**src/rtl/ro_meas_pkg.sv**
```systemverilog
// Shared types and defaults for the ring-oscillator measurement sequencer.
package ro_meas_pkg;

    typedef enum logic [1:0] {
        IDLE,
        SETTLE,
        GATE,
        DONE
    } state_t;

    localparam int N_RO_DEF       = 4;
    localparam int GATE_W_DEF     = 16;
    localparam int CNT_W_DEF      = 16;
    localparam int SETTLE_CYC_DEF = 8;

    function automatic int idx_width(input int n);
        return (n > 1) ? $clog2(n) : 1;
    endfunction

endpackage

```
**src/rtl/ro_sync_edge.sv**
```systemverilog
// Per-bit two-flop synchronizer followed by a rising-edge detector.
module ro_sync_edge #(
    parameter int W = 4
) (
    input  logic         clk,
    input  logic         rst,
    input  logic [W-1:0] d,
    output logic [W-1:0] rise
);

    logic [W-1:0] s1;
    logic [W-1:0] s2;
    logic [W-1:0] s3;

    always_ff @(posedge clk) begin
        if (rst) begin
            s1 <= '0;
            s2 <= '0;
            s3 <= '0;
        end else begin
            s1 <= d;
            s2 <= s1;
            s3 <= s2;
        end
    end

    assign rise = s2 & ~s3;

endmodule

```
**src/rtl/ro_meas_ctrl.sv**
```systemverilog
// Ring-oscillator measurement sequencer: enable one oscillator, settle,
// count synchronized tap edges over a gate window, report with done.
module ro_meas_ctrl
    import ro_meas_pkg::*;
#(
    parameter int N_RO       = N_RO_DEF,
    parameter int SEL_W      = idx_width(N_RO),
    parameter int GATE_W     = GATE_W_DEF,
    parameter int CNT_W      = CNT_W_DEF,
    parameter int SETTLE_CYC = SETTLE_CYC_DEF
) (
    input  logic              clk,
    input  logic              rst,
    input  logic              start,
    input  logic              abort,
    input  logic [SEL_W-1:0]  ro_sel,
    input  logic [GATE_W-1:0] gate_cycles,
    input  logic [N_RO-1:0]   ro_tap,
    output logic [N_RO-1:0]   ro_en,
    output logic              busy,
    output logic              done,
    output logic [CNT_W-1:0]  count,
    output logic              overflow
);

    localparam int SET_W = idx_width(SETTLE_CYC);
    localparam logic [SET_W-1:0] SETTLE_LD = SET_W'(SETTLE_CYC - 1);

    state_t            state;
    logic [SEL_W-1:0]  sel_q;
    logic [GATE_W-1:0] gate_q;
    logic [GATE_W-1:0] gate_cnt;
    logic [SET_W-1:0]  settle_cnt;
    logic [CNT_W-1:0]  edge_cnt;
    logic [CNT_W-1:0]  cnt_nxt;
    logic              ovf_q;
    logic              ovf_nxt;
    logic [N_RO-1:0]   rise;
    logic              rise_sel;
    logic              sel_ok;

    ro_sync_edge #(
        .W(N_RO)
    ) u_sync (
        .clk (clk),
        .rst (rst),
        .d   (ro_tap),
        .rise(rise)
    );

    assign rise_sel = rise[sel_q];
    assign sel_ok   = 32'(ro_sel) < N_RO;

    // Saturating edge count including the rise seen this cycle.
    always_comb begin
        cnt_nxt = edge_cnt;
        ovf_nxt = ovf_q;
        if (state == GATE && rise_sel) begin
            if (&edge_cnt) begin
                ovf_nxt = 1'b1;
            end else begin
                cnt_nxt = edge_cnt + 1'b1;
            end
        end
    end

    always_ff @(posedge clk) begin
        if (rst) begin
            state      <= IDLE;
            sel_q      <= '0;
            gate_q     <= '0;
            gate_cnt   <= '0;
            settle_cnt <= '0;
            edge_cnt   <= '0;
            ovf_q      <= 1'b0;
            ro_en      <= '0;
            busy       <= 1'b0;
            done       <= 1'b0;
            count      <= '0;
            overflow   <= 1'b0;
        end else begin
            done <= 1'b0;
            unique case (state)
                IDLE: begin
                    if (start && sel_ok) begin
                        sel_q      <= ro_sel;
                        gate_q     <= gate_cycles;
                        settle_cnt <= SETTLE_LD;
                        edge_cnt   <= '0;
                        ovf_q      <= 1'b0;
                        ro_en      <= N_RO'(1) << ro_sel;
                        busy       <= 1'b1;
                        state      <= SETTLE;
                    end
                end
                SETTLE: begin
                    if (abort) begin
                        ro_en <= '0;
                        busy  <= 1'b0;
                        state <= IDLE;
                    end else if (settle_cnt != '0) begin
                        settle_cnt <= settle_cnt - 1'b1;
                    end else if (gate_q != '0) begin
                        gate_cnt <= gate_q - 1'b1;
                        state    <= GATE;
                    end else begin
                        ro_en    <= '0;
                        busy     <= 1'b0;
                        done     <= 1'b1;
                        count    <= cnt_nxt;
                        overflow <= ovf_nxt;
                        state    <= DONE;
                    end
                end
                GATE: begin
                    if (abort) begin
                        ro_en <= '0;
                        busy  <= 1'b0;
                        state <= IDLE;
                    end else begin
                        edge_cnt <= cnt_nxt;
                        ovf_q    <= ovf_nxt;
                        if (gate_cnt != '0) begin
                            gate_cnt <= gate_cnt - 1'b1;
                        end else begin
                            ro_en    <= '0;
                            busy     <= 1'b0;
                            done     <= 1'b1;
                            count    <= cnt_nxt;
                            overflow <= ovf_nxt;
                            state    <= DONE;
                        end
                    end
                end
                DONE: begin
                    state <= IDLE;
                end
                default: begin
                    state <= IDLE;
                end
            endcase
        end
    end

endmodule
```
**config.mk**
```make
export PLATFORM = asap7
export DESIGN_NAME = ro_meas_ctrl
export DESIGN_NICKNAME = d
export VERILOG_FILES = /design/src/rtl/ro_meas_pkg.sv /design/src/rtl/ro_sync_edge.sv /design/src/rtl/ro_meas_ctrl.sv
export SDC_FILE = /design/constraint.sdc
export NUM_CORES = 1
export LEC_CHECK = 0
export BUFFER_PORTS_ARGS = -buffer_cell BUFx2_ASAP7_75t_R
export CORE_MARGIN = 0.5
export CORE_UTILIZATION = 50
export CORNER = WC
export CTS_CLUSTER_SIZE = 30
export DETAILED_ROUTE_END_ITERATION = 16
export GPL_ROUTABILITY_DRIVEN = 0
export PLACE_DENSITY = 0.7
export SLEW_MARGIN = 20
export SYNTH_ARGS = -nofsm -noshare
export SYNTH_HDL_FRONTEND = slang
export SYNTH_SLANG_ARGS = --single-unit
export TNS_END_PERCENT = 30
```
**constraint.sdc**
```tcl
# times in ps, capacitances in fF
create_clock -name clk -period 1010 [get_ports clk]
set_clock_uncertainty 5 [all_clocks]
set_input_delay 50.5 -clock clk [delete_from_list [all_inputs] [get_ports clk]]
set_output_delay 50.5 -clock clk [all_outputs]
set_load 5 [all_outputs]
```
==> out/qor.yml, run 1 <==
yosysTopAreaCell: "DFFHQNx1"
min_to: "state[0]"
ant_nets: 0
die_height_um: 13.3
drc: 0
ys_ff_latch: 91
cp-startpoint: "state[1]"
tightest_slew_ps: 235
fin_crit_ps: 762
min_path_cells: 4
fill_cells: 809
die-area_um2: 177
synthesis.area_um2: 75.8
cp.arrival_ps: 849
placed_area_um2: 76.7
pwr-share-clk_pct: 34.8
cp_max_fo: 22
slew-limit-headroom_pct: 26.5
yosysSeqAreaShare_pct: 35.0
core-area_um2: 149
synthCells: 621
crit_type: "reg2reg"
fmax_mhz: 1310
start_util_pct: 50.9
max_cap_violations: 0
cts_buffers: 9
fin_crit_sh_pct: 75.4
ff2ff_path_depth: 9
cts_setup_buffers: 0
drt-initial-drc-count: 151
cts_sinks: 91
leakage_nw: 1050
drive_gt1_share_pct: 35.8
rrSetupSlack_ps: 248
hold_buffers: 25
endpoint_kind: "flip-flop"
h-tree-depth: 3
register_area_um2: 26.5
syn2layout_area_growth_pct: 7.31
slew_violations: 0
seqPwrFrac_pct: 46.5
worstHoldStart: "abort"
cts_buffer_depth: 2
gr-total-overflow: 0
insertedDiodeCount: 0
cp-start-kind: "flip-flop"
rsz0062_at_grt: "false"
cts_resized: 0
holdCritPathClass: "in2reg"
final_cell_count_no_fill: 736
status: "finished clean"
netSwitchingPower_w: 0.0000533
ios: 49
irDropWorstVdd_mv: 0.860
grt_max_degree: 45
ys.warnings.count: 1
synthArstFlopShare_pct: 0
synthesis.nets: 647
setup_tns_ps: 0
grt_pass1_wl_mm: 2.39
powerDensity_nw_per_um2: 2480
rows: 45
root_buffer: "BUFx4"
synth_top_area_share_pct: 35.0
intPower_w: 0.000147
wl_per_cell_um: 2.00
design_area_um2: 81.4
rr_startpoint: "state[1]"
switching_share_pct: 26.4
num_vias: 5445
dr.pass1.iters: 3
yosysUniqueCellTypes: 35
wl_mm: 1.47
avgSynthCellArea_um2: 0.122
final_common_cell: "DFFHQNx1"
multi_input_area_um2: 41.1
io_buffer_count: 48
setup_viol: 0
groute.usage.overall_pct: 10.4
clkTransAtPathRegs_ps: 43
dp_hpwl_mm: 1.03
cts_tree: "done"
mostFrequentLayoutCells: "DFFHQNx1 (91), BUFx2 (83), INVx1 (56), OA21x2 (43)"
hold_violations: 0
comb_power_share_pct: 18.7
clock_latency_ps: 97
worstPathRequired_ps: 1097
synthTopCellsByArea: "DFFHQNx1 (35%), BUFx2 (6.2%), OA21x2 (5.8%)"
grt_pass1_vias: 4944
dp_cells: 693
nNetsFinal: 667
synthFlopType: "DFFHQNx1"
r2r_end: "gate_cnt[13]"
via_per_inst: 7.40
die_width_um: 13.3
==> power by group through the flow <==
stage	logic, W	registers (W)	clock network (W)
final	0.0000377	0.0000939	0.0000702
after global routing	0.0000395	0.0000942	0.0000732
after CTS	0.0000374	0.0000939	0.0000708
after detailed placement	0.0000360	0.0000974	0
after global placement	0.0000357	0.0000974	0
after floorplan	0.0000341	0.0000961	0
==> how the worst max path moves through the flow <==
stage                     slack, ps      endpoint  cells past startpoint
after global routing            228  gate_cnt[13]                      9
final                           248  gate_cnt[13]                      9
after CTS                       260  gate_cnt[13]                      9
after detailed placement        270  gate_cnt[13]                      9
after floorplan                 371   edge_cnt[1]                     10
after global placement          286  gate_cnt[13]                      9
==> synthesized netlist by cell type (9+ instances only) <==
cell,instances
AND3x1,24
AND2x2,25
AND4x1,23
OR3x1,32
NOR2x1,37
OR4x2,10
AO21x1,34
OA211x2,30
AO32x1,9
BUFx2,64
OA21x2,43
OR2x2,11
DFFHQNx1,91
AOI21x1,16
OAI21x1,19
NAND2x1,37
INVx1,57
==> per-layer routing <==
metal / wire [µm] / track usage, %
M7: 0 / 0
M6: 0 / 0
M5: 33 / 3.11
M4: 113 / 2.15
M3: 687 / 19.1
M2: 638 / 26.5
==> through the flow <==
| step | power, W | utilization, % | hold slack, ps | setup WS [ps] |
|---|---|---|---|---|
| after floorplan | 0.000130 | - | 55.1 | 371 |
| after global placement | 0.000133 | 51.5 | 68.1 | 286 |
| after detailed placement | 0.000133 | 51.5 | 69.4 | 270 |
| after CTS | 0.000202 | 54.5 | 0.467 | 260 |
| after global routing | 0.000207 | 54.6 | 10.6 | 228 |
| final | 0.000202 | 54.6 | 13.8 | 248 |
==> sequential cells by signal, indices dropped and copies added (netlist names), 2 cells and up <==
register	flops
u_sync.s2	4
sel_q	2
u_sync.s1	4
edge_cnt	16
gate_cnt	16
u_sync.s3	4
ro_en	4
count	16
state	2
gate_q	16
settle_cnt	3
==> layout make-up <==
cell class                 instances  area share, %
sequential                        91           32.6
multi-input combinational        400           50.4
clock inverter                     2          0.215
clock buffer                      14           3.08
timing repair buffer              82           7.35
tap                               90           3.22
inverter                          57           3.08
==> cells by family after synthesis <==
group,count (synthesis),share of synthesized area (%)
simple gates,223,27.6
compound gates,169,24.9
buf+inv,130,10.9
flops,91,35.0
xor+xnor,8,1.69
==> worst max-delay path, stage by stage (launching register included) <==
cell	delay, ps
DFFHQNx1	80
BUFx2	83
INVx1	99
NAND2x1	91
BUFx2	91
AOI21x1	43
OR5x1	103
OA211x2	59
OR3x1	44
OA211x2	54
Power figures use the tool's default switching activity.
==> run 2, diff against run 1 <==
Settings changed: PLACE_DENSITY 0.7 to 0.73.
Clock period 1010 ps to 652 ps, I/O delays scaled along.
==> out/qor.yml, run 2 (synthesized netlist as in run 1, its figures left out) <==
cp_max_fo: 7
grt_pass1_vias: 5227
ios: 49
max_cap_violations: 0
fin_crit_ps: 613
ant_nets: 0
setup_tns_ps: 0
cts_buffers: 9
cts_resized: 0
setup_viol: 0
mostFrequentLayoutCells: "BUFx2 (108), DFFHQNx1 (91), INVx1 (56), OA21x2 (43)"
via_per_inst: 7.49
num_vias: 5721
h-tree-depth: 3
min_to: "u_sync.s1[1]"
cts_sinks: 91
r2r_end: "edge_cnt[2]"
wl_per_cell_um: 2.01
cp-start-kind: "flip-flop"
crit_type: "reg2reg"
final_common_cell: "BUFx2"
drive_gt1_share_pct: 38.4
status: "finished clean"
cp.arrival_ps: 681
root_buffer: "BUFx4"
rsz0062_at_grt: "false"
hold_violations: 0
endpoint_kind: "flip-flop"
gr-total-overflow: 0
nNetsFinal: 695
ff2ff_path_depth: 7
die_height_um: 13.3
cts_setup_buffers: 0
fill_cells: 760
die_width_um: 13.3
final_cell_count_no_fill: 764
drc: 0
insertedDiodeCount: 0
die-area_um2: 177
dr.pass1.iters: 4
core-area_um2: 149
rrSetupSlack_ps: 39
cts_tree: "done"
groute.usage.overall_pct: 10.8
min_path_cells: 4
powerDensity_nw_per_um2: 3550
rr_startpoint: "edge_cnt[3]"
syn2layout_area_growth_pct: 9.55
clkTransAtPathRegs_ps: 39
cts_buffer_depth: 2
slew-limit-headroom_pct: 34.2
start_util_pct: 50.9
dp_cells: 701
irDropWorstVdd_mv: 1.16
holdCritPathClass: "in2reg"
wl_mm: 1.54
io_buffer_count: 48
fmax_mhz: 1630
fin_crit_sh_pct: 94.0
grt_max_degree: 52
clock_latency_ps: 97
worstHoldStart: "ro_tap[1]"
rows: 45
tightest_slew_ps: 211
dp_hpwl_mm: 1.07
worstPathRequired_ps: 720
slew_violations: 0
drt-initial-drc-count: 91
leakage_nw: 1070
grt_pass1_wl_mm: 2.47
## run 2: cell count changes in the layout (fill, tap and decap cells not counted), sizes merged
cell,change
BUF,+28
## run 2: critical path, cell delays in order (launching register included)
cell and delay [ps]:
DFFHQNx1 101, OR4x2 77, OR5x2 108, OR4x2 91, OR5x1 82, OR2x2 59
OA21x2 46, AOI21x1 19
## run 2: through the flow
step	instance area (µm²)	worst slack, ps	hold WS [ps]	total power, W	util (%)
after floorplan	75.8	13.4	37.2	0.000201	-
after global placement	77.3	57.1	64.0	0.000206	51.9
after detailed placement	77.3	48.7	63.7	0.000207	51.9
after CTS	82.0	41.3	0.0117	0.000293	55.0
after global routing	83.1	29.2	1.21	0.000302	55.8
final	83.1	39.4	9.50	0.000295	55.8
## run 2: routing by layer
layer,share of wire [%],up-vias,GRT usage [%],routed length [µm]
M1,-,2240,-,-
M2,40,3121,25.8,615
M3,49,323,21.2,756
M4,8.5,37,2.29,131
M5,2.1,0,3.23,33
M6,0,0,0,0
M7,0,-,0,0
## run 2: worst max-delay path by stage
| stage | endpoint | cells after the start | slack [ps] | start |
|---|---|---|---|---|
| 6_report | edge_cnt[2] | 7 | 39 | edge_cnt[3] |
| 5_1_grt | edge_cnt[2] | 7 | 29 | edge_cnt[3] |
| 4_1_cts | edge_cnt[2] | 7 | 41 | edge_cnt[3] |
| 3_5_place_dp | edge_cnt[3] | 7 | 49 | edge_cnt[3] |
| 3_3_place_gp | edge_cnt[4] | 7 | 57 | edge_cnt[3] |
| 2_1_floorplan | edge_cnt[1] | 10 | 13 | edge_cnt[1] |
## run 2: layout make-up
| type | count | area [µm²] | share of cell area [%] |
|---|---|---|---|
| Multi-Input combinational cell | 400 | 41.1 | 49.4 |
| Sequential cell | 91 | 26.5 | 31.9 |
| Timing Repair Buffer | 110 | 8.31 | 10.0 |
| Tap cell | 90 | 2.62 | 3.16 |
| Inverter | 57 | 2.51 | 3.02 |
| Clock buffer | 14 | 1.91 | 2.30 |
| Clock inverter | 2 | 0.146 | 0.175 |
## run 2: repair_timing
item                                    CTS  global route
endpoints found under the setup margin    0             0
endpoints found under the hold margin    32            10
hold buffers                             35            10
## run 2: power breakdown
group | internal [W] | switching [W]
Combinational | 0.0000299 | 0.0000311
Clock | 0.0000448 | 0.0000439
Sequential | 0.000138 | 0.00000649
